[config.mk]
export PLATFORM = ihp-sg13g2
export DESIGN_NAME = tree_tag_decoder
export DESIGN_NICKNAME = d
export VERILOG_FILES = /design/src/rtl/tree_pkg.sv /design/src/rtl/tree_varint_acc.sv /design/src/rtl/tree_tag_decoder.sv
export SDC_FILE = /design/constraint.sdc
export NUM_CORES = 1
export LEC_CHECK = 0
export BUFFER_PORTS_ARGS = -buffer_cell sg13g2_buf_2
export CORE_ASPECT_RATIO = 0.8
export CORE_UTILIZATION = 55
export DETAILED_ROUTE_END_ITERATION = 10
export PLACE_DENSITY_LB_ADDON = 0.15
export SYNTH_ARGS = -nofsm -noshare
export SYNTH_HDL_FRONTEND = slang
export SYNTH_HIERARCHICAL = 1
export SYNTH_SLANG_ARGS = --single-unit
[constraint.sdc]
create_clock -name clk_i -period 4.07 [get_ports clk_i]
set_input_delay 0.2035 -clock clk_i [delete_from_list [all_inputs] [get_ports clk_i]]
set_output_delay 0.2035 -clock clk_i [all_outputs]
set_load 0.01 [all_outputs]
[src/rtl/tree_pkg.sv]
// rtl/tree_pkg.sv - shared types for the protobuf tag decoder
package tree_pkg;

    localparam int FIELD_ID_W = 5;

    typedef enum logic [2:0] {
        VARINT = 3'd0,
        I64    = 3'd1,
        LEN    = 3'd2,
        I32    = 3'd5
    } wire_type_e;

    typedef struct packed {
        logic [FIELD_ID_W-1:0] field_id;
        logic [2:0]            wire_type;
    } tag_t;

    typedef enum logic [2:0] {
        ERR_NONE        = 3'd0,
        ERR_BAD_WT      = 3'd1,
        ERR_FIELD_RANGE = 3'd2,
        ERR_KEY_LONG    = 3'd3,
        ERR_LEN_OVF     = 3'd4,
        ERR_TRUNC       = 3'd5,
        ERR_VARINT_LONG = 3'd6
    } tag_err_e;

    typedef enum logic [2:0] {
        ST_KEY, ST_VAL, ST_LEN, ST_FIX, ST_PAY, ST_ERR
    } state_e;

    function automatic logic wt_supported(input logic [2:0] wt);
        return (wt == VARINT) || (wt == I64) || (wt == LEN) || (wt == I32);
    endfunction

endpackage

[src/rtl/tree_varint_acc.sv]
// rtl/tree_varint_acc.sv - 7-bit-group varint accumulator with done/overflow flags
// Outputs reflect the byte presented this cycle; state clears itself after done or overflow.
module tree_varint_acc #(
    parameter int W         = 14,
    parameter int MAX_BYTES = 2
) (
    input  logic         clk_i,
    input  logic         rst_ni,
    input  logic         clear_i,
    input  logic         byte_valid_i,
    input  logic [7:0]   byte_i,
    output logic [W-1:0] value_o,
    output logic         done_o,
    output logic         overflow_o
);
    localparam int WIDE_W = 7 * MAX_BYTES + 1;
    localparam int SH_W   = $clog2(WIDE_W);
    localparam int CNT_W  = $clog2(MAX_BYTES + 1);

    logic [W-1:0]      acc_q, acc_d;
    logic [SH_W-1:0]   sh_q, sh_d;
    logic [CNT_W-1:0]  cnt_q, cnt_d;
    logic [WIDE_W-1:0] grp;
    logic              last_slot;

    always_comb begin
        grp        = WIDE_W'(byte_i[6:0]) << sh_q;
        value_o    = acc_q | grp[W-1:0];
        last_slot  = (cnt_q == CNT_W'(MAX_BYTES - 1));
        done_o     = byte_valid_i && !byte_i[7];
        // Bits landing above W, or a continuation on the final permitted byte.
        overflow_o = byte_valid_i && ((|(grp >> W)) || (last_slot && byte_i[7]));
        acc_d = acc_q;
        sh_d  = sh_q;
        cnt_d = cnt_q;
        if (clear_i || done_o || overflow_o) begin
            acc_d = '0;
            sh_d  = '0;
            cnt_d = '0;
        end else if (byte_valid_i) begin
            acc_d = value_o;
            sh_d  = sh_q + SH_W'(7);
            cnt_d = cnt_q + 1'b1;
        end
    end

    always_ff @(posedge clk_i or negedge rst_ni) begin
        if (!rst_ni) begin
            acc_q <= '0;
            sh_q  <= '0;
            cnt_q <= '0;
        end else begin
            acc_q <= acc_d;
            sh_q  <= sh_d;
            cnt_q <= cnt_d;
        end
    end

endmodule

[src/rtl/tree_tag_decoder.sv]
// rtl/tree_tag_decoder.sv - protobuf byte stream to tag events plus per-field payload bytes
// Optional TREE_TAG_DECODER_STATS_EN adds saturating tag_count_o / err_count_o.
module tree_tag_decoder
    import tree_pkg::*;
#(
    parameter int LEN_W            = 16,
    parameter int MAX_VARINT_BYTES = 10
) (
    input  logic                  clk_i,
    input  logic                  reset_i,
    input  logic [7:0]            in_data_i,
    input  logic                  in_valid_i,
    input  logic                  in_last_i,
    output logic                  in_ready_o,
    output logic [FIELD_ID_W-1:0] tag_field_id_o,
    output logic [2:0]            tag_wire_type_o,
    output logic                  tag_valid_o,
    input  logic                  tag_ready_i,
    output logic [7:0]            data_o,
    output logic                  data_valid_o,
    output logic                  data_last_o,
    input  logic                  data_ready_i,
    output logic                  err_o,
    output logic [2:0]            err_code_o
`ifdef TREE_TAG_DECODER_STATS_EN
    ,
    output logic [15:0]           tag_count_o,
    output logic [7:0]            err_count_o
`endif
);
    localparam int VCNT_W = $clog2(MAX_VARINT_BYTES + 1);

    state_e            state_q, state_d;
    tag_t              tag_q, tag_d;
    logic              tag_valid_q, tag_valid_d;
    logic [7:0]        data_q, data_d;
    logic              data_valid_q, data_valid_d;
    logic              data_last_q, data_last_d;
    logic              err_q, err_d;
    tag_err_e          err_code_q, err_code_d;
    logic [LEN_W-1:0]  rem_q, rem_d;
    logic [VCNT_W-1:0] vcnt_q, vcnt_d;

    logic              rdy, accept, det, emit, emit_last;
    tag_err_e          det_code;
    logic [13:0]       key_value;
    logic              key_done, key_ovf;
    logic [LEN_W-1:0]  len_value;
    logic              len_done, len_ovf;
    logic [10:0]       key_field;
    logic [2:0]        key_wt;

    assign accept    = in_valid_i && rdy;
    assign key_field = key_value[13:3];
    assign key_wt    = key_value[2:0];

    tree_varint_acc #(.W(14), .MAX_BYTES(2)) u_key_acc (
        .clk_i        (clk_i),
        .rst_ni       (reset_i),
        .clear_i      ((state_q != ST_KEY) || (accept && in_last_i)),
        .byte_valid_i (accept && (state_q == ST_KEY)),
        .byte_i       (in_data_i),
        .value_o      (key_value),
        .done_o       (key_done),
        .overflow_o   (key_ovf)
    );

    tree_varint_acc #(.W(LEN_W), .MAX_BYTES(3)) u_len_acc (
        .clk_i        (clk_i),
        .rst_ni       (reset_i),
        .clear_i      ((state_q != ST_LEN) || (accept && in_last_i)),
        .byte_valid_i (accept && (state_q == ST_LEN)),
        .byte_i       (in_data_i),
        .value_o      (len_value),
        .done_o       (len_done),
        .overflow_o   (len_ovf)
    );

    always_ff @(posedge clk_i or negedge reset_i) begin
        if (!reset_i) state_q <= ST_KEY;
        else          state_q <= state_d;
    end

    always_comb begin
        state_d      = state_q;
        rem_d        = rem_q;
        vcnt_d       = vcnt_q;
        tag_d        = tag_q;
        tag_valid_d  = tag_valid_q && !tag_ready_i;
        data_d       = data_q;
        data_valid_d = data_valid_q && !data_ready_i;
        data_last_d  = data_last_q;
        det          = 1'b0;
        det_code     = ERR_NONE;
        emit         = 1'b0;
        emit_last    = 1'b0;
        if (accept) begin
            case (state_q)
                ST_KEY: begin
                    if (key_ovf) begin
                        det = 1'b1; det_code = ERR_KEY_LONG;
                    end else if (key_done) begin
                        if (key_field == 11'd0 || key_field > 11'd31) begin
                            det = 1'b1; det_code = ERR_FIELD_RANGE;
                        end else if (!wt_supported(key_wt)) begin
                            det = 1'b1; det_code = ERR_BAD_WT;
                        end else begin
                            tag_valid_d     = 1'b1;
                            tag_d.field_id  = key_value[7:3];
                            tag_d.wire_type = key_wt;
                            vcnt_d          = '0;
                            case (key_wt)
                                VARINT:  state_d = ST_VAL;
                                I64:     begin state_d = ST_FIX; rem_d = LEN_W'(8); end
                                I32:     begin state_d = ST_FIX; rem_d = LEN_W'(4); end
                                default: state_d = ST_LEN;
                            endcase
                            if (in_last_i) begin
                                det = 1'b1; det_code = ERR_TRUNC;
                            end
                        end
                    end else if (in_last_i) begin
                        det = 1'b1; det_code = ERR_TRUNC;
                    end
                end
                ST_VAL: begin
                    if (vcnt_q == VCNT_W'(MAX_VARINT_BYTES - 1) && in_data_i[7]) begin
                        det = 1'b1; det_code = ERR_VARINT_LONG;
                    end else begin
                        emit      = 1'b1;
                        emit_last = !in_data_i[7] || in_last_i;
                        vcnt_d    = vcnt_q + 1'b1;
                        if (!in_data_i[7]) state_d = ST_KEY;
                        else if (in_last_i) begin
                            det = 1'b1; det_code = ERR_TRUNC;
                        end
                    end
                end
                ST_FIX, ST_PAY: begin
                    emit      = 1'b1;
                    emit_last = (rem_q == LEN_W'(1)) || in_last_i;
                    rem_d     = rem_q - 1'b1;
                    if (rem_q == LEN_W'(1)) state_d = ST_KEY;
                    else if (in_last_i) begin
                        det = 1'b1; det_code = ERR_TRUNC;
                    end
                end
                ST_LEN: begin
                    if (len_ovf) begin
                        det = 1'b1; det_code = ERR_LEN_OVF;
                    end else if (len_done && len_value == '0) begin
                        state_d = ST_KEY;
                    end else if (in_last_i) begin
                        det = 1'b1; det_code = ERR_TRUNC;
                    end else if (len_done) begin
                        state_d = ST_PAY;
                        rem_d   = len_value;
                    end
                end
                ST_ERR:  if (in_last_i) state_d = ST_KEY;
                default: state_d = ST_KEY;
            endcase
            // A detection on the message's final byte has nothing left to discard.
            if (det) state_d = in_last_i ? ST_KEY : ST_ERR;
        end
        if (emit) begin
            data_valid_d = 1'b1;
            data_d       = in_data_i;
            data_last_d  = emit_last;
        end
        if (state_q == ST_ERR) begin
            err_d      = !(accept && in_last_i);
            err_code_d = err_d ? err_code_q : ERR_NONE;
        end else begin
            err_d      = 1'b0;
            err_code_d = ERR_NONE;
        end
        if (det) begin
            err_d      = 1'b1;
            err_code_d = det_code;
        end
    end

    always_ff @(posedge clk_i or negedge reset_i) begin
        if (!reset_i) begin
            tag_q        <= '0;
            tag_valid_q  <= 1'b0;
            data_q       <= '0;
            data_valid_q <= 1'b0;
            data_last_q  <= 1'b0;
            err_q        <= 1'b0;
            err_code_q   <= ERR_NONE;
            rem_q        <= '0;
            vcnt_q       <= '0;
        end else begin
            tag_q        <= tag_d;
            tag_valid_q  <= tag_valid_d;
            data_q       <= data_d;
            data_valid_q <= data_valid_d;
            data_last_q  <= data_last_d;
            err_q        <= err_d;
            err_code_q   <= err_code_d;
            rem_q        <= rem_d;
            vcnt_q       <= vcnt_d;
        end
    end

    always_comb begin
        case (state_q)
            ST_KEY:  rdy = !tag_valid_q || tag_ready_i;
            ST_ERR:  rdy = 1'b1;
            default: rdy = !data_valid_q || data_ready_i;
        endcase
        rdy             = rdy && reset_i;
        in_ready_o      = rdy;
        tag_field_id_o  = tag_q.field_id;
        tag_wire_type_o = tag_q.wire_type;
        tag_valid_o     = tag_valid_q;
        data_o          = data_q;
        data_valid_o    = data_valid_q;
        data_last_o     = data_last_q;
        err_o           = err_q;
        err_code_o      = err_code_q;
    end

`ifdef TREE_TAG_DECODER_STATS_EN
    logic [15:0] tag_count_q, tag_count_d;
    logic [7:0]  err_count_q, err_count_d;

    always_comb begin
        tag_count_d = tag_count_q;
        err_count_d = err_count_q;
        if (tag_valid_q && tag_ready_i && tag_count_q != 16'hFFFF) tag_count_d = tag_count_q + 16'd1;
        if (det && err_count_q != 8'hFF) err_count_d = err_count_q + 8'd1;
    end

    always_ff @(posedge clk_i or negedge reset_i) begin
        if (!reset_i) begin
            tag_count_q <= '0;
            err_count_q <= '0;
        end else begin
            tag_count_q <= tag_count_d;
            err_count_q <= err_count_d;
        end
    end

    assign tag_count_o = tag_count_q;
    assign err_count_o = err_count_q;
`endif

endmodule
# Yosys cells after proc, flatten, opt, wreduce, memory -nomap -nowiden
# Cells that the tools add are included.
# W data, S select, Z words.
[op_classes]
bitwise = 4
n_mux = 88
n_reduce_logical = 53
add_sub_neg = 6
magnitude_cmp = 1
n_eq_ne = 35
shifts = 2
[ops]
columns = ["operator", "count"]
rows = [
  ["$mux W16", 10],
  ["$mux W3", 28],
  ["$pmux W16 S3", 1],
  ["$pmux W16 S2", 1],
  ["$mux W14", 2],
  ["$mux W4", 7],
  ["$mux W1", 25],
  ["$shl A7 B5 Y22", 1],
  ["$eq A16 B1 Y1 const B", 1],
  ["$logic_not A16 Y1", 1],
  ["$logic_or A1 B1 Y1", 16],
  ["$ne A2 B2 Y1 const B", 8],
  ["$or A16 B16 Y16", 1],
  ["$sub A16 B1 Y16 const B", 1],
  ["$logic_and A1 B1 Y1", 15],
  ["$ne A3 B2 Y1 const B", 5],
  ["$ne A3 B3 Y1 const B", 5],
  ["$pmux W3 S5", 1],
  ["$shl A7 B4 Y15", 1],
  ["$or A14 B14 Y14", 1],
  ["$pmux W3 S4", 1],
  ["$reduce_and A12 Y1", 1],
  ["$gt A11 B5 Y1 const B", 1],
  ["$logic_not A11 Y1", 1],
  ["29 further kinds", 54],
]
[totals]
elab_cells = 206
register_bits = 89

# Longest topological paths before layout
# Gate-level depths: netlist of run 1.
[logic_depth]
depth_word = 14
ltp_mapped = 17
ltp_nobuf = 13

# Cells and area by module
# Netlist of run 1, hierarchy kept.
[modules_own_cells]
columns = ["module", "area_per_inst_um2", "cells_each", "seq_area_each_um2", "n_inst"]
rows = [
  ["tree_tag_decoder", 5121.3, 332, 2253.5, 1],
  ["tree_varint_acc at u_len_acc", 3102.4, 210, 1126.7, 1],
  ["tree_varint_acc at u_key_acc", 2324.0, 148, 979.8, 1],
]

# Least setup slack after synthesis of run 1
# No wires, ideal clock.
[synth_path]
path_type = "register to register"
startpoint = "register u_len_acc.sh_q[0]"
endpoint = "register state_q[1]"
path_buffers = 2
setup_ps = 117
path_stages_with_launch = 16
required_ps = 3953
setup_slack_ps = 2031
arrival_ps = 1922
cell_sequence = "dfrbpq_1 > buf_8 > buf_1 > nand2b_1 > and3_1 > nor3_1 > a22oi_1 > nor2b_1 > inv_1 > nor4_1 > nand4_1 > or3_1 > a22oi_1 > nand2_1 > nor4_1 > a21o_1"
[synth_between]
elab_chain_len = 10
word_cells_on_any_way = 27
cone_classes = "eq/ne (11); shift (1); mux (8); bitwise (1); reduce/logical (6)"
[synth_lines]
columns = ["element", "line", "text"]
rows = [
  ["start: declaration", "tree_varint_acc.sv:21", "logic [SH_W-1:0] sh_q, sh_d;"],
  ["start signal: assignment", "tree_varint_acc.sv:50", "sh_q <= '0;"],
  ["start signal: assignment", "tree_varint_acc.sv:54", "sh_q <= sh_d;"],
  ["$shl A7 B5 Y22 (*)", "tree_varint_acc.sv:27", "grp = WIDE_W'(byte_i[6:0]) << sh_q;"],
  ["$or A16 B16 Y16 (*)", "tree_varint_acc.sv:28", "value_o = acc_q | grp[W-1:0];"],
  ["named net len_value[10]", "tree_tag_decoder.sv:48", "logic [LEN_W-1:0] len_value;"],
  ["$logic_not A16 Y1 (*)", "tree_tag_decoder.sv:151", "end else if (len_done && len_value == '0) begin"],
  ["$logic_and A1 B1 Y1 (*)", "tree_tag_decoder.sv:151", ""],
  ["$mux W1", "tree_tag_decoder.sv:151", ""],
  ["$mux W1", "tree_tag_decoder.sv:149", "if (len_ovf) begin"],
  ["$pmux W1 S4", "tree_tag_decoder.sv:98", "case (state_q)"],
  ["$mux W1", "tree_tag_decoder.sv:97", "if (accept) begin"],
  ["$ne A4 B2 Y1 (no source line), or another cell as far along", "-", ""],
  ["$reduce_and A12 Y1 (no source line)", "-", ""],
  ["end signal: assignment", "tree_tag_decoder.sv:81", "else state_q <= state_d;"],
  ["end: declaration", "tree_tag_decoder.sv:33", "state_e state_q, state_d;"],
]
# The timed path passes the listed nets; every way through them passes the cells marked *. The select of a mux whose other input is x is not followed.
# A chain may end at the register's enable or synchronous reset.

# Final worst setup path of run 1
[layout_path]
startpoint = "register u_key_acc.sh_q[0]"
endpoint = "register rem_q[0]"
[layout_between]
word_cells_on_any_way = 19
cone_classes = "order compare (1); eq/ne (7); shift (1); bitwise (1); reduce/logical (9)"
[layout_rtl]
columns = ["element", "line", "text"]
rows = [
  ["start: declaration", "tree_varint_acc.sv:21", ""],
  ["start signal: assignment", "tree_varint_acc.sv:50", ""],
  ["start signal: assignment", "tree_varint_acc.sv:54", ""],
  ["$shl A7 B4 Y15 (*)", "tree_varint_acc.sv:27", ""],
  ["$or A14 B14 Y14 (*)", "tree_varint_acc.sv:28", ""],
  ["named net key_value[11]", "tree_tag_decoder.sv:46", "logic [13:0] key_value;"],
  ["$gt A11 B5 Y1 / $logic_not A11 Y1 (equally long branches)", "tree_tag_decoder.sv:103", "if (key_field == 11'd0 || key_field > 11'd31) begin"],
  ["$logic_or A1 B1 Y1 (*)", "tree_tag_decoder.sv:103", ""],
  ["$ne A2 B2 Y1 (no source line) (*)", "-", ""],
  ["$reduce_and A11 Y1 (no source line) (*)", "-", ""],
  ["end signal: assignment", "tree_tag_decoder.sv:203", "rem_q <= rem_d;"],
  ["end: declaration", "tree_tag_decoder.sv:41", "logic [LEN_W-1:0] rem_q, rem_d;"],
]
# The timed path passes the listed nets; every way through them passes the cells marked *.

==> flow_summary_export.csv, run 1 <==
group,metric,value,unit
global_routing,grt.total_usage,9.73,%
timing,fin_crit_sh,73.8,%
setup_path,startpoint,"u_key_acc/sh_q[0]",
placement,port_buffers,37,
synth,syn_area_per_cell,15.3,um^2
status,violations,"max-fanout violations",
clock_tree,cts_tree,"built",
timing,max_freq,333,MHz
die,die_area,0.0302,mm^2
routing,post-route-drc-count,0,
timing,drv_fanout,1,
layout,layout_common_cells,"89 x dfrbpq_1, 81 x nor2_1, 73 x o21ai_1",
setup_path,critPathTopFamily,"simple AND/OR/NAND/NOR gates",
setup_path,required,4250,ps
setup_path,cp_slowest_stage_delay,300,ps
clock_tree,root_buffer,"buf_8",
layout,fill_cells,979,
setup_path,cp.arrival,3180,ps
timing,worst_slack,1070,ps
setup_path,critical_path_class,"reg2reg",
synth,synth-seq-cells,89,
synth,netlist_area,0.0105,mm^2
die,core_area,0.0187,mm^2
timing,grt_setup_unrepaired,"no",
routing,wl_per_cell,27.6,um
clock_tree,cts_setup_buffers,0,
routing,num_vias,5436,
die,io_pins,38,
routing,metal2_length,10.2,mm
clock_tree,cts.path.max_buffers,2,
worst_hold_path,min_path_type,"in2reg",
placement,pre_cts_ws,1130,ps
setup_path,r2r-end,"rem_q[0]",
timing,slew_headroom,78.1,%
timing,finClkSkew,18.1,ps
layout,drive_above_1_share,10.5,%
worst_hold_path,hp-start,"tag_ready_i",
power,p_leak,504,nW
die,tap_cells,0,
power,power_density,317,mW/mm^2
timing,fin_crit,3000,ps
timing,setup_viol,0,
clock_tree,ctsResizeCount,0,
clock_tree,cts.clk_slew.worst_paths,30,ps
flow_run,maxCapViolCount,0,
layout,layout_commonest_cell,"dfrbpq_1",
routing,drt_first_pass_iters,5,
setup_path,crit_slowest_cell,"nand4_1",
placement,dp_hpwl,16.8,mm
global_routing,grt_max_degree,17,
routing,wl_metal3,10.5,mm
die,rows,32,
status,status,"finished with violations",
setup_path,crit_top_cell,"buf_1",
setup_path,reg2reg_slack,1070,ps
timing,fin_tns_setup,0,ps
setup_path,r2r_start,"u_key_acc/sh_q[0]",
timing,maxSlewViolCount,0,
power,ir_drop,6400,uV
die,fp.dieW,190,um
routing,drt_first_iter_violations,357,
synth,yosys.cell_types.count,40,
layout,area.growth.synth_to_final,10.7,%
worst_hold_path,holdPathStages,3,
setup_path,critical_path_buf_inv_count,4,
setup_path,crit_path_max_fanout,8,
layout,antenna_cells,0,
timing,finalHoldViolations,0,
layout,nets,789,
setup_path,cp-end-kind,"flip-flop",
placement,routabilityCongestion,0.507,
routing,wl_metal4,819,um
timing,tightestPinTransition,550,ps
synth,netlist_instances,690,
clock_tree,hold_buffers,0,
global_routing,grt_pass1_vias,5510,
global_routing,grt_pass1_wl,35.2,mm
setup_path,rr_worst_depth,15,
setup_path,crit_path_start_kind,"flip-flop",
synth,ys_seq_area_share,41.3,%
clock_tree,htreeDepth,4,
routing,drt-total-wl,21.6,mm
synth,synthFlopType,"dfrbpq_1",
clock_tree,cts_sinks,89,
synth,ys_warn_count,5,
global_routing,antenna_found_initial,0,
worst_hold_path,whs_endpoint,"tag_valid_o",
routing,vias_per_cell,6.97,
routing,ant_nets,0,
clock_tree,cts_made_buffers,17,
setup_path,crit_chain,"buf_1, mux2_1, mux2_1, a22oi_1, nand2_1, nor4_2, nand2_1, or3_1, a221oi_1, nand4_1, buf_1, buf_1, buf_1, a221oi_1, a21oi_1",
global_routing,grt_overflow_total,0,
clock_tree,clock_latency,310,ps
die,die_h,159,um
synth,syn_nets,704,
die,start_util,56.4,%
-- cell families after synthesis --
family          Yosys count  share of synthesized area (%)
compound gates          206                           19.9
xor+xnor                  7                          0.963
buf+inv                  64                           5.92
flops                    89                           41.3
mux                      41                           7.43
simple gates            283                           24.4
-- through the flow --
| step | hold WS (ps) | util (%) | cell area [um^2] | std cells | power (W) |
|---|---|---|---|---|---|
| 2_1_floorplan | 260 | - | 10500 | 690 | 0.00250 |
| 3_3_place_gp | 271 | 58.2 | 10900 | 756 | 0.00278 |
| 3_5_place_dp | 273 | 58.2 | 10900 | 756 | 0.00281 |
| 4_1_cts | 111 | 62.4 | 11700 | 780 | 0.00370 |
| 5_1_grt | 85.5 | 62.4 | 11700 | 780 | 0.00391 |
| 6_report | 115 | 62.4 | 11700 | 780 | 0.00370 |
-- worst reg2reg max path, stage by stage, from the launching register on --
cell and delay, ps:
dfrbpq_1 260, buf_1 240, mux2_1 240, mux2_1 180, a22oi_1 130, nand2_1 100
nor4_2 130, nand2_1 130, or3_1 180, a221oi_1 240, nand4_1 300, buf_1 220
buf_1 170, buf_1 170, a221oi_1 130, a21oi_1 70
-- worst max path at each step --
stage / endpoint / slack, ps / cells after the start
floorplan: state_q[1] / 2030 / 15
finish: rem_q[0] / 1070 / 15
detailed placement: rem_q[0] / 1130 / 15
global route: rem_q[0] / 850 / 15
CTS: rem_q[0] / 1120 / 15
global placement: rem_q[1] / 1250 / 15
-- layer usage --
metal	track usage, %	vias to the layer above	part of all wire, %
Metal1	-	2689	-
Metal2	22.6	2554	47
Metal3	16.8	187	49
Metal4	0.161	6	3.8
Metal5	0	-	0.21
-- synthesized netlist by cell type, types with 2 or more instances --
cell type | count | area (um^2)
or2_1 | 11 | 99.8
or4_1 | 3 | 43.5
mux4_1 | 2 | 76.2
and2_1 | 19 | 172
and4_1 | 2 | 29.0
a22oi_1 | 33 | 358
nand3b_1 | 5 | 63.5
nor4_2 | 6 | 131
inv_1 | 29 | 158
nor2b_1 | 34 | 308
buf_4 | 5 | 72.6
nor2_2 | 9 | 98.0
buf_2 | 5 | 45.4
a21o_1 | 26 | 330
a21oi_2 | 3 | 43.5
mux2_1 | 39 | 708
nor2_1 | 81 | 588
xor2_1 | 3 | 43.5
nor4_1 | 9 | 98.0
nand4_1 | 6 | 65.3
and3_1 | 7 | 88.9
nor3_1 | 13 | 118
nor2b_2 | 4 | 50.8
or3_1 | 4 | 50.8
nand3_1 | 7 | 63.5
nand2b_1 | 16 | 145
buf_8 | 10 | 236
o21ai_1 | 73 | 662
buf_1 | 13 | 94.3
a221oi_1 | 11 | 160
dfrbpq_1 | 89 | 4360
xnor2_1 | 4 | 58.1
a21oi_1 | 59 | 535
nand2_1 | 44 | 319
-- layout make-up --
type / instances / area [um^2] / share of cell area (%)
multi-input combinational: 537 / 5560 / 47.7
sequential: 89 / 4360 / 37.3
timing repair buffer: 99 / 786 / 6.73
clock buffer: 17 / 749 / 6.42
inverter: 31 / 176 / 1.51
clock inverter: 7 / 38.1 / 0.326
-- registers in the layout, summed over array words and instances (netlist names), 4 cells and up --
signal and cells:
rem_q 16, u_len_acc/acc_q 16, u_key_acc/acc_q 14, data_o 8
tag_field_id_o 5, u_len_acc/sh_q 5, u_key_acc/sh_q 4, vcnt_q 4
-- power breakdown --
| group | switching, W | internal, W | total [W] |
|---|---|---|---|
| Combinational | 0.000767 | 0.000492 | 0.00126 |
| Clock | 0.000280 | 0.000594 | 0.000874 |
| Sequential | 0.0000962 | 0.00147 | 0.00157 |
| Total | 0.00114 | 0.00256 | 0.00370 |
Power figures use the tool's default switching activity.
==> inputs of run 2 (changes only) <==
==> constraint.sdc (replaced) <==
create_clock -name clk_i -period 2.96 [get_ports clk_i]
set_input_delay 0.148 -clock clk_i [delete_from_list [all_inputs] [get_ports clk_i]]
set_output_delay 0.148 -clock clk_i [all_outputs]
set_load 0.01 [all_outputs]
==> run 2 against run 1 <==
The run still ends with max-fanout violations unresolved. Core utilization is the same. Sequential share of layout area stayed put. Via count decreased by 0.70%. Register-to-register slack worse by 770 ps. Worst hold slack worse by 60 ps. Count of clock-buffer cells in the layout unchanged. Cell area unchanged. Total power up 37%. Cell count did not move. Clock power is 37% higher. Critical path depth shrank 2. Global-route usage is 0.068 points lower. Largest power group unchanged.
==> flow_summary_export.csv, run 2 (synthesized netlist as in run 1, its figures left out) <==
group,metric,value,unit
status,status,"finished with violations",
status,violations,"max-fanout violations",
timing,drv_fanout,1,
worst_hold_path,hp-start,"in_data_i[3]",
die,tap_cells,0,
layout,top_regs,"rem_q (16), u_len_acc/acc_q (16), u_key_acc/acc_q (14)",
timing,fin_tns_setup,0,ps
worst_hold_path,min_path_type,"in2reg",
placement,dp_hpwl,16.5,mm
clock_tree,cts_setup_buffers,0,
timing,max_freq,375,MHz
clock_tree,cts_sinks,89,
setup_path,crit_path_max_fanout,8,
setup_path,required,3140,ps
placement,place_area,0.0109,mm^2
setup_path,r2r_start,"u_key_acc/sh_q[0]",
routing,drt_first_pass_iters,7,
routing,wl_per_cell,27.3,um
setup_path,rr_worst_depth,13,
layout,drive_above_1_share,10.5,%
die,fp.dieW,190,um
routing,drt-total-wl,21.3,mm
timing,grt_setup_unrepaired,"no",
die,rows,32,
routing,post-route-drc-count,0,
global_routing,grt.total_usage,9.67,%
timing,fin_crit_sh,90.1,%
setup_path,critical_path_class,"reg2reg",
timing,finalHoldViolations,0,
setup_path,r2r-end,"rem_q[8]",
timing,maxSlewViolCount,0,
global_routing,grt_overflow_total,0,
clock_tree,cts_tree,"built",
power,ir_drop,5020,uV
global_routing,antenna_found_initial,0,
timing,finClkSkew,12.6,ps
placement,port_buffers,37,
die,core_area,0.0187,mm^2
power,p_leak,511,nW
layout,fill_cells,950,
clock_tree,htreeDepth,4,
setup_path,reg2reg_slack,290,ps
global_routing,grt_pass1_wl,35.0,mm
timing,tightestPinTransition,526,ps
timing,setup_viol,0,
layout,layout_commonest_cell,"dfrbpq_1",
layout,nets,789,
timing,slew_headroom,79.0,%
power,power_density,435,mW/mm^2
die,die_h,159,um
worst_hold_path,holdPathStages,2,
setup_path,crit_path_start_kind,"flip-flop",
global_routing,grt_max_degree,17,
routing,vias_per_cell,6.92,
setup_path,cp-end-kind,"flip-flop",
die,start_util,56.4,%
layout,area.growth.synth_to_final,10.7,%
routing,drt_first_iter_violations,336,
timing,worst_slack,293,ps
placement,pre_cts_ws,330,ps
worst_hold_path,whs_endpoint,"data_o[3]",
layout,antenna_cells,0,
die,die_area,0.0302,mm^2
clock_tree,cts.clk_slew.worst_paths,30,ps
routing,ant_nets,0,
global_routing,grt_pass1_vias,5560,
global_routing,grt.busiest_layer,"Metal2",
routing,num_vias,5398,
layout,seq_area,0.00436,mm^2
layout,final_cell_count_no_fill,780,
clock_tree,root_buffer,"buf_8",
clock_tree,cts.path.max_buffers,2,
setup_path,cp.arrival,2840,ps
placement,placed_cells,756,
flow_run,maxCapViolCount,0,
die,io_pins,38,
placement,routabilityCongestion,0.512,
clock_tree,hold_buffers,0,
layout,design_area,0.0117,mm^2
clock_tree,clock_latency,300,ps
global_routing,globalRoutemetal2Util,22.4,%
global_routing,grt_use_metal3,16.7,%
layout,layout_common_cells,"89 x dfrbpq_1, 81 x nor2_1, 73 x o21ai_1",
layout,multi_input_area,0.00556,mm^2
clock_tree,cts_made_buffers,17,
clock_tree,ctsResizeCount,0,
global_routing,use_metal4,0.0585,%
timing,fin_crit,2670,ps
-- run 2: cell counts in the layout (fill, tap and decap cells not counted) --
No cell type changed its count.
-- run 2: worst max-delay path: stages (launching register included) --
cell      delay, ps
dfrbpq_1        240
buf_1           190
mux2_1          220
mux2_1          170
a22oi_1         130
nand2_1          90
nor4_2          120
nand2_1         150
or3_1           200
a221oi_1        230
nand4_1         380
buf_1           230
o21ai_1         130
o21ai_1          70
-- run 2: routing by layer --
layer | vias up | wire length [um]
Metal3 | 157 | 10300
Metal4 | 2 | 657
Metal1 | 2687 | -
Metal2 | 2552 | 10400
Metal5 | - | 3
-- run 2: how the worst max path moves through the flow --
stage / startpoint / to / slack, ps / depth (start not counted)
3_5_place_dp: u_key_acc/sh_q[0] / rem_q[8] / 330 / 13
4_1_cts: u_key_acc/sh_q[0] / rem_q[8] / 330 / 13
6_report: u_key_acc/sh_q[0] / rem_q[8] / 290 / 13
5_1_grt: u_key_acc/sh_q[0] / rem_q[8] / 100 / 13
3_3_place_gp: u_key_acc/sh_q[0] / rem_q[9] / 410 / 13
2_1_floorplan: u_len_acc/sh_q[0] / state_q[1] / 920 / 15
-- run 2: cell type report --
cell class                 count  area share [%]
inverter                      31            1.51
sequential                    89            37.3
clock buffer                  17            6.42
multi-input combinational    537            47.7
timing repair buffer          99            6.73
clock inverter                 7           0.326
-- run 2: report_power, final --
group	total, W	internal [W]	switching, W
logic	0.00172	0.000676	0.00104
clock network	0.00120	0.000816	0.000384
registers	0.00217	0.00203	0.000140
total	0.00508	0.00352	0.00157
-- run 2: metrics by stage --
step	hold slack, ps	utilization [%]	total power (W)
floorplan	245	-	0.00343
global placement	270	58.2	0.00381
detailed placement	273	58.2	0.00385
CTS	42.9	62.4	0.00506
global route	48.1	62.4	0.00535
finish	54.7	62.4	0.00508
==> inputs of run 3 (changes only) <==
--- a/config.mk
+++ b/config.mk
@@ -7,7 +7,7 @@
 export LEC_CHECK = 0
 export BUFFER_PORTS_ARGS = -buffer_cell sg13g2_buf_2
 export CORE_ASPECT_RATIO = 0.8
-export CORE_UTILIZATION = 55
+export CORE_UTILIZATION = 45
 export DETAILED_ROUTE_END_ITERATION = 10
 export PLACE_DENSITY_LB_ADDON = 0.15
 export SYNTH_ARGS = -nofsm -noshare
==> run 3 against run 2 <==
Fmax rose by 2.6%. Wire length grew 2.6%. Critical path type unchanged. Die area increased by 18%. Global-route usage decreased by 1.0 points. Register-to-register slack better by 70 ps. The run still ends with max-fanout violations unresolved. Sequential cell count did not move. Cell area up 0.31%. Critical path depth grew 2. Clock power barely moved. Cell count rose by 0.51%. Via count is essentially flat. First-iteration DRC count is 0.60% higher.
==> flow_summary_export.csv, run 3 (synthesized netlist as in run 1, its figures left out) <==
group,metric,value,unit
status,status,"finished with violations",
status,violations,"max-fanout violations",
die,rows,35,
die,start_util,46.7,%
global_routing,antenna_found_initial,0,
placement,port_buffers,37,
flow_run,maxCapViolCount,0,
timing,drv_fanout,1,
global_routing,grt_pass1_vias,5533,
setup_path,required,3140,ps
routing,ant_nets,0,
routing,drt_first_pass_iters,5,
timing,worst_slack,360,ps
clock_tree,hold_buffers,0,
die,io_pins,38,
clock_tree,ctsResizeCount,0,
setup_path,crit_path_start_kind,"flip-flop",
timing,whs,72.6,ps
setup_path,critical_path_class,"reg2reg",
timing,fin_tns_setup,0,ps
clock_tree,cts.path.max_buffers,2,
layout,drive_above_1_share,10.6,%
timing,max_freq,385,MHz
routing,post-route-drc-count,0,
layout,area.growth.synth_to_final,11.0,%
placement,place_area,0.0109,mm^2
routing,drt_first_iter_violations,338,
power,p_leak,738,nW
timing,fin_crit_sh,87.9,%
die,core_area,0.0226,mm^2
routing,num_vias,5393,
layout,fill_cells,1320,
timing,finClkSkew,2.62,ps
die,fp.dieW,206,um
setup_path,cp-end-kind,"flip-flop",
routing,wl_metal3,10.7,mm
placement,routabilityCongestion,0.516,
die,die_h,172,um
global_routing,grt_max_degree,17,
clock_tree,clock_latency,300,ps
power,power_density,435,mW/mm^2
layout,design_area,0.0117,mm^2
routing,wl_per_cell,27.9,um
routing,drt-total-wl,21.9,mm
timing,finalHoldViolations,0,
placement,dp_hpwl,17.2,mm
timing,grt_setup_unrepaired,"no",
layout,top_regs,"rem_q (16), u_len_acc/acc_q (16), u_key_acc/acc_q (14)",
global_routing,grt_overflow_total,0,
clock_tree,root_buffer,"buf_8",
placement,pre_cts_ws,316,ps
clock_tree,cts_setup_buffers,0,
power,ir_drop,12700,uV
layout,layout_commonest_cell,"dfrbpq_1",
clock_tree,cts_made_buffers,17,
die,tap_cells,0,
layout,nets,793,
global_routing,grt.total_usage,8.63,%
timing,slew_headroom,78.9,%
die,die_area,0.0355,mm^2
global_routing,grt_pass1_wl,35.7,mm
timing,tightestPinTransition,529,ps
timing,fin_crit,2600,ps
setup_path,cp.arrival,2780,ps
routing,metal2_length,10.3,mm
clock_tree,cts_tree,"built",
timing,setup_viol,0,
timing,maxSlewViolCount,0,
layout,layout_common_cells,"89 x dfrbpq_1, 81 x nor2_1, 73 x o21ai_1",
routing,vias_per_cell,6.88,
layout,antenna_cells,0,
clock_tree,cts_sinks,89,
worst_hold_path,min_path_type,"in2reg",
clock_tree,htreeDepth,4,
routing,wl_metal4,795,um
clock_tree,cts.clk_slew.worst_paths,30,ps
setup_path,crit_path_max_fanout,8,
## run 3: cell count changes in the layout (fill, tap and decap cells not counted), sizes merged
| cell | change |
|---|---|
| buf | +4 |
## run 3: path summary, 6_finish.rpt
path                                     start             endpoint  depth (start not counted)  slack (ps)
setup reg to reg             u_len_acc/sh_q[0]           state_q[1]                         15         360
setup / recovery             u_len_acc/sh_q[0]           state_q[1]                         15         360
min in group asynchronous              reset_i   u_len_acc/acc_q[9]                          2         330
hold / removal                     tag_ready_i          tag_valid_o                          3          70
max in group asynchronous              reset_i   u_key_acc/acc_q[3]                          6        1690
hold reg to reg            u_len_acc/acc_q[13]  u_len_acc/acc_q[13]                          2         280
## run 3: report_power, final
part	internal, W	switching [W]
Clock	0.000815	0.000384
Combinational	0.000684	0.00104
Sequential	0.00203	0.000136
Total	0.00352	0.00156
## run 3: metal layers
| metal | GRT usage (%) | share of wire (%) |
|---|---|---|
| Metal4 | 0.268 | 3.6 |
| Metal2 | 19.9 | 47 |
| Metal3 | 14.9 | 49 |
| Metal5 | 0 | 0.31 |
## run 3: area by class of cell
class	instances	area, um^2	share of cell area [%]
inverter	31	176	1.50
sequential	89	4360	37.2
clock buffer	17	749	6.40
timing repair buffer	103	822	7.02
multi-input combinational	537	5560	47.5
clock inverter	7	38.1	0.325
## run 3: critical path, cell delays in order (launching register included)
cell and delay [ps]:
dfrbpq_1 250, buf_1 160, buf_1 150, nand2_1 120
nor2_1 50, a21oi_1 130, o21ai_1 160, a221oi_1 260
inv_1 110, nor4_1 160, nand3b_1 180, or3_1 180
a22oi_1 180, a21oi_1 140, nor2b_1 130, a21o_1 130
## run 3: stage by stage
stage | power (W) | util [%] | cells
after floorplan | 0.00343 | - | 690
after global placement | 0.00385 | 48.2 | 758
after detailed placement | 0.00387 | 48.2 | 758
after CTS | 0.00509 | 51.7 | 782
after global routing | 0.00537 | 51.8 | 784
final | 0.00509 | 51.8 | 784
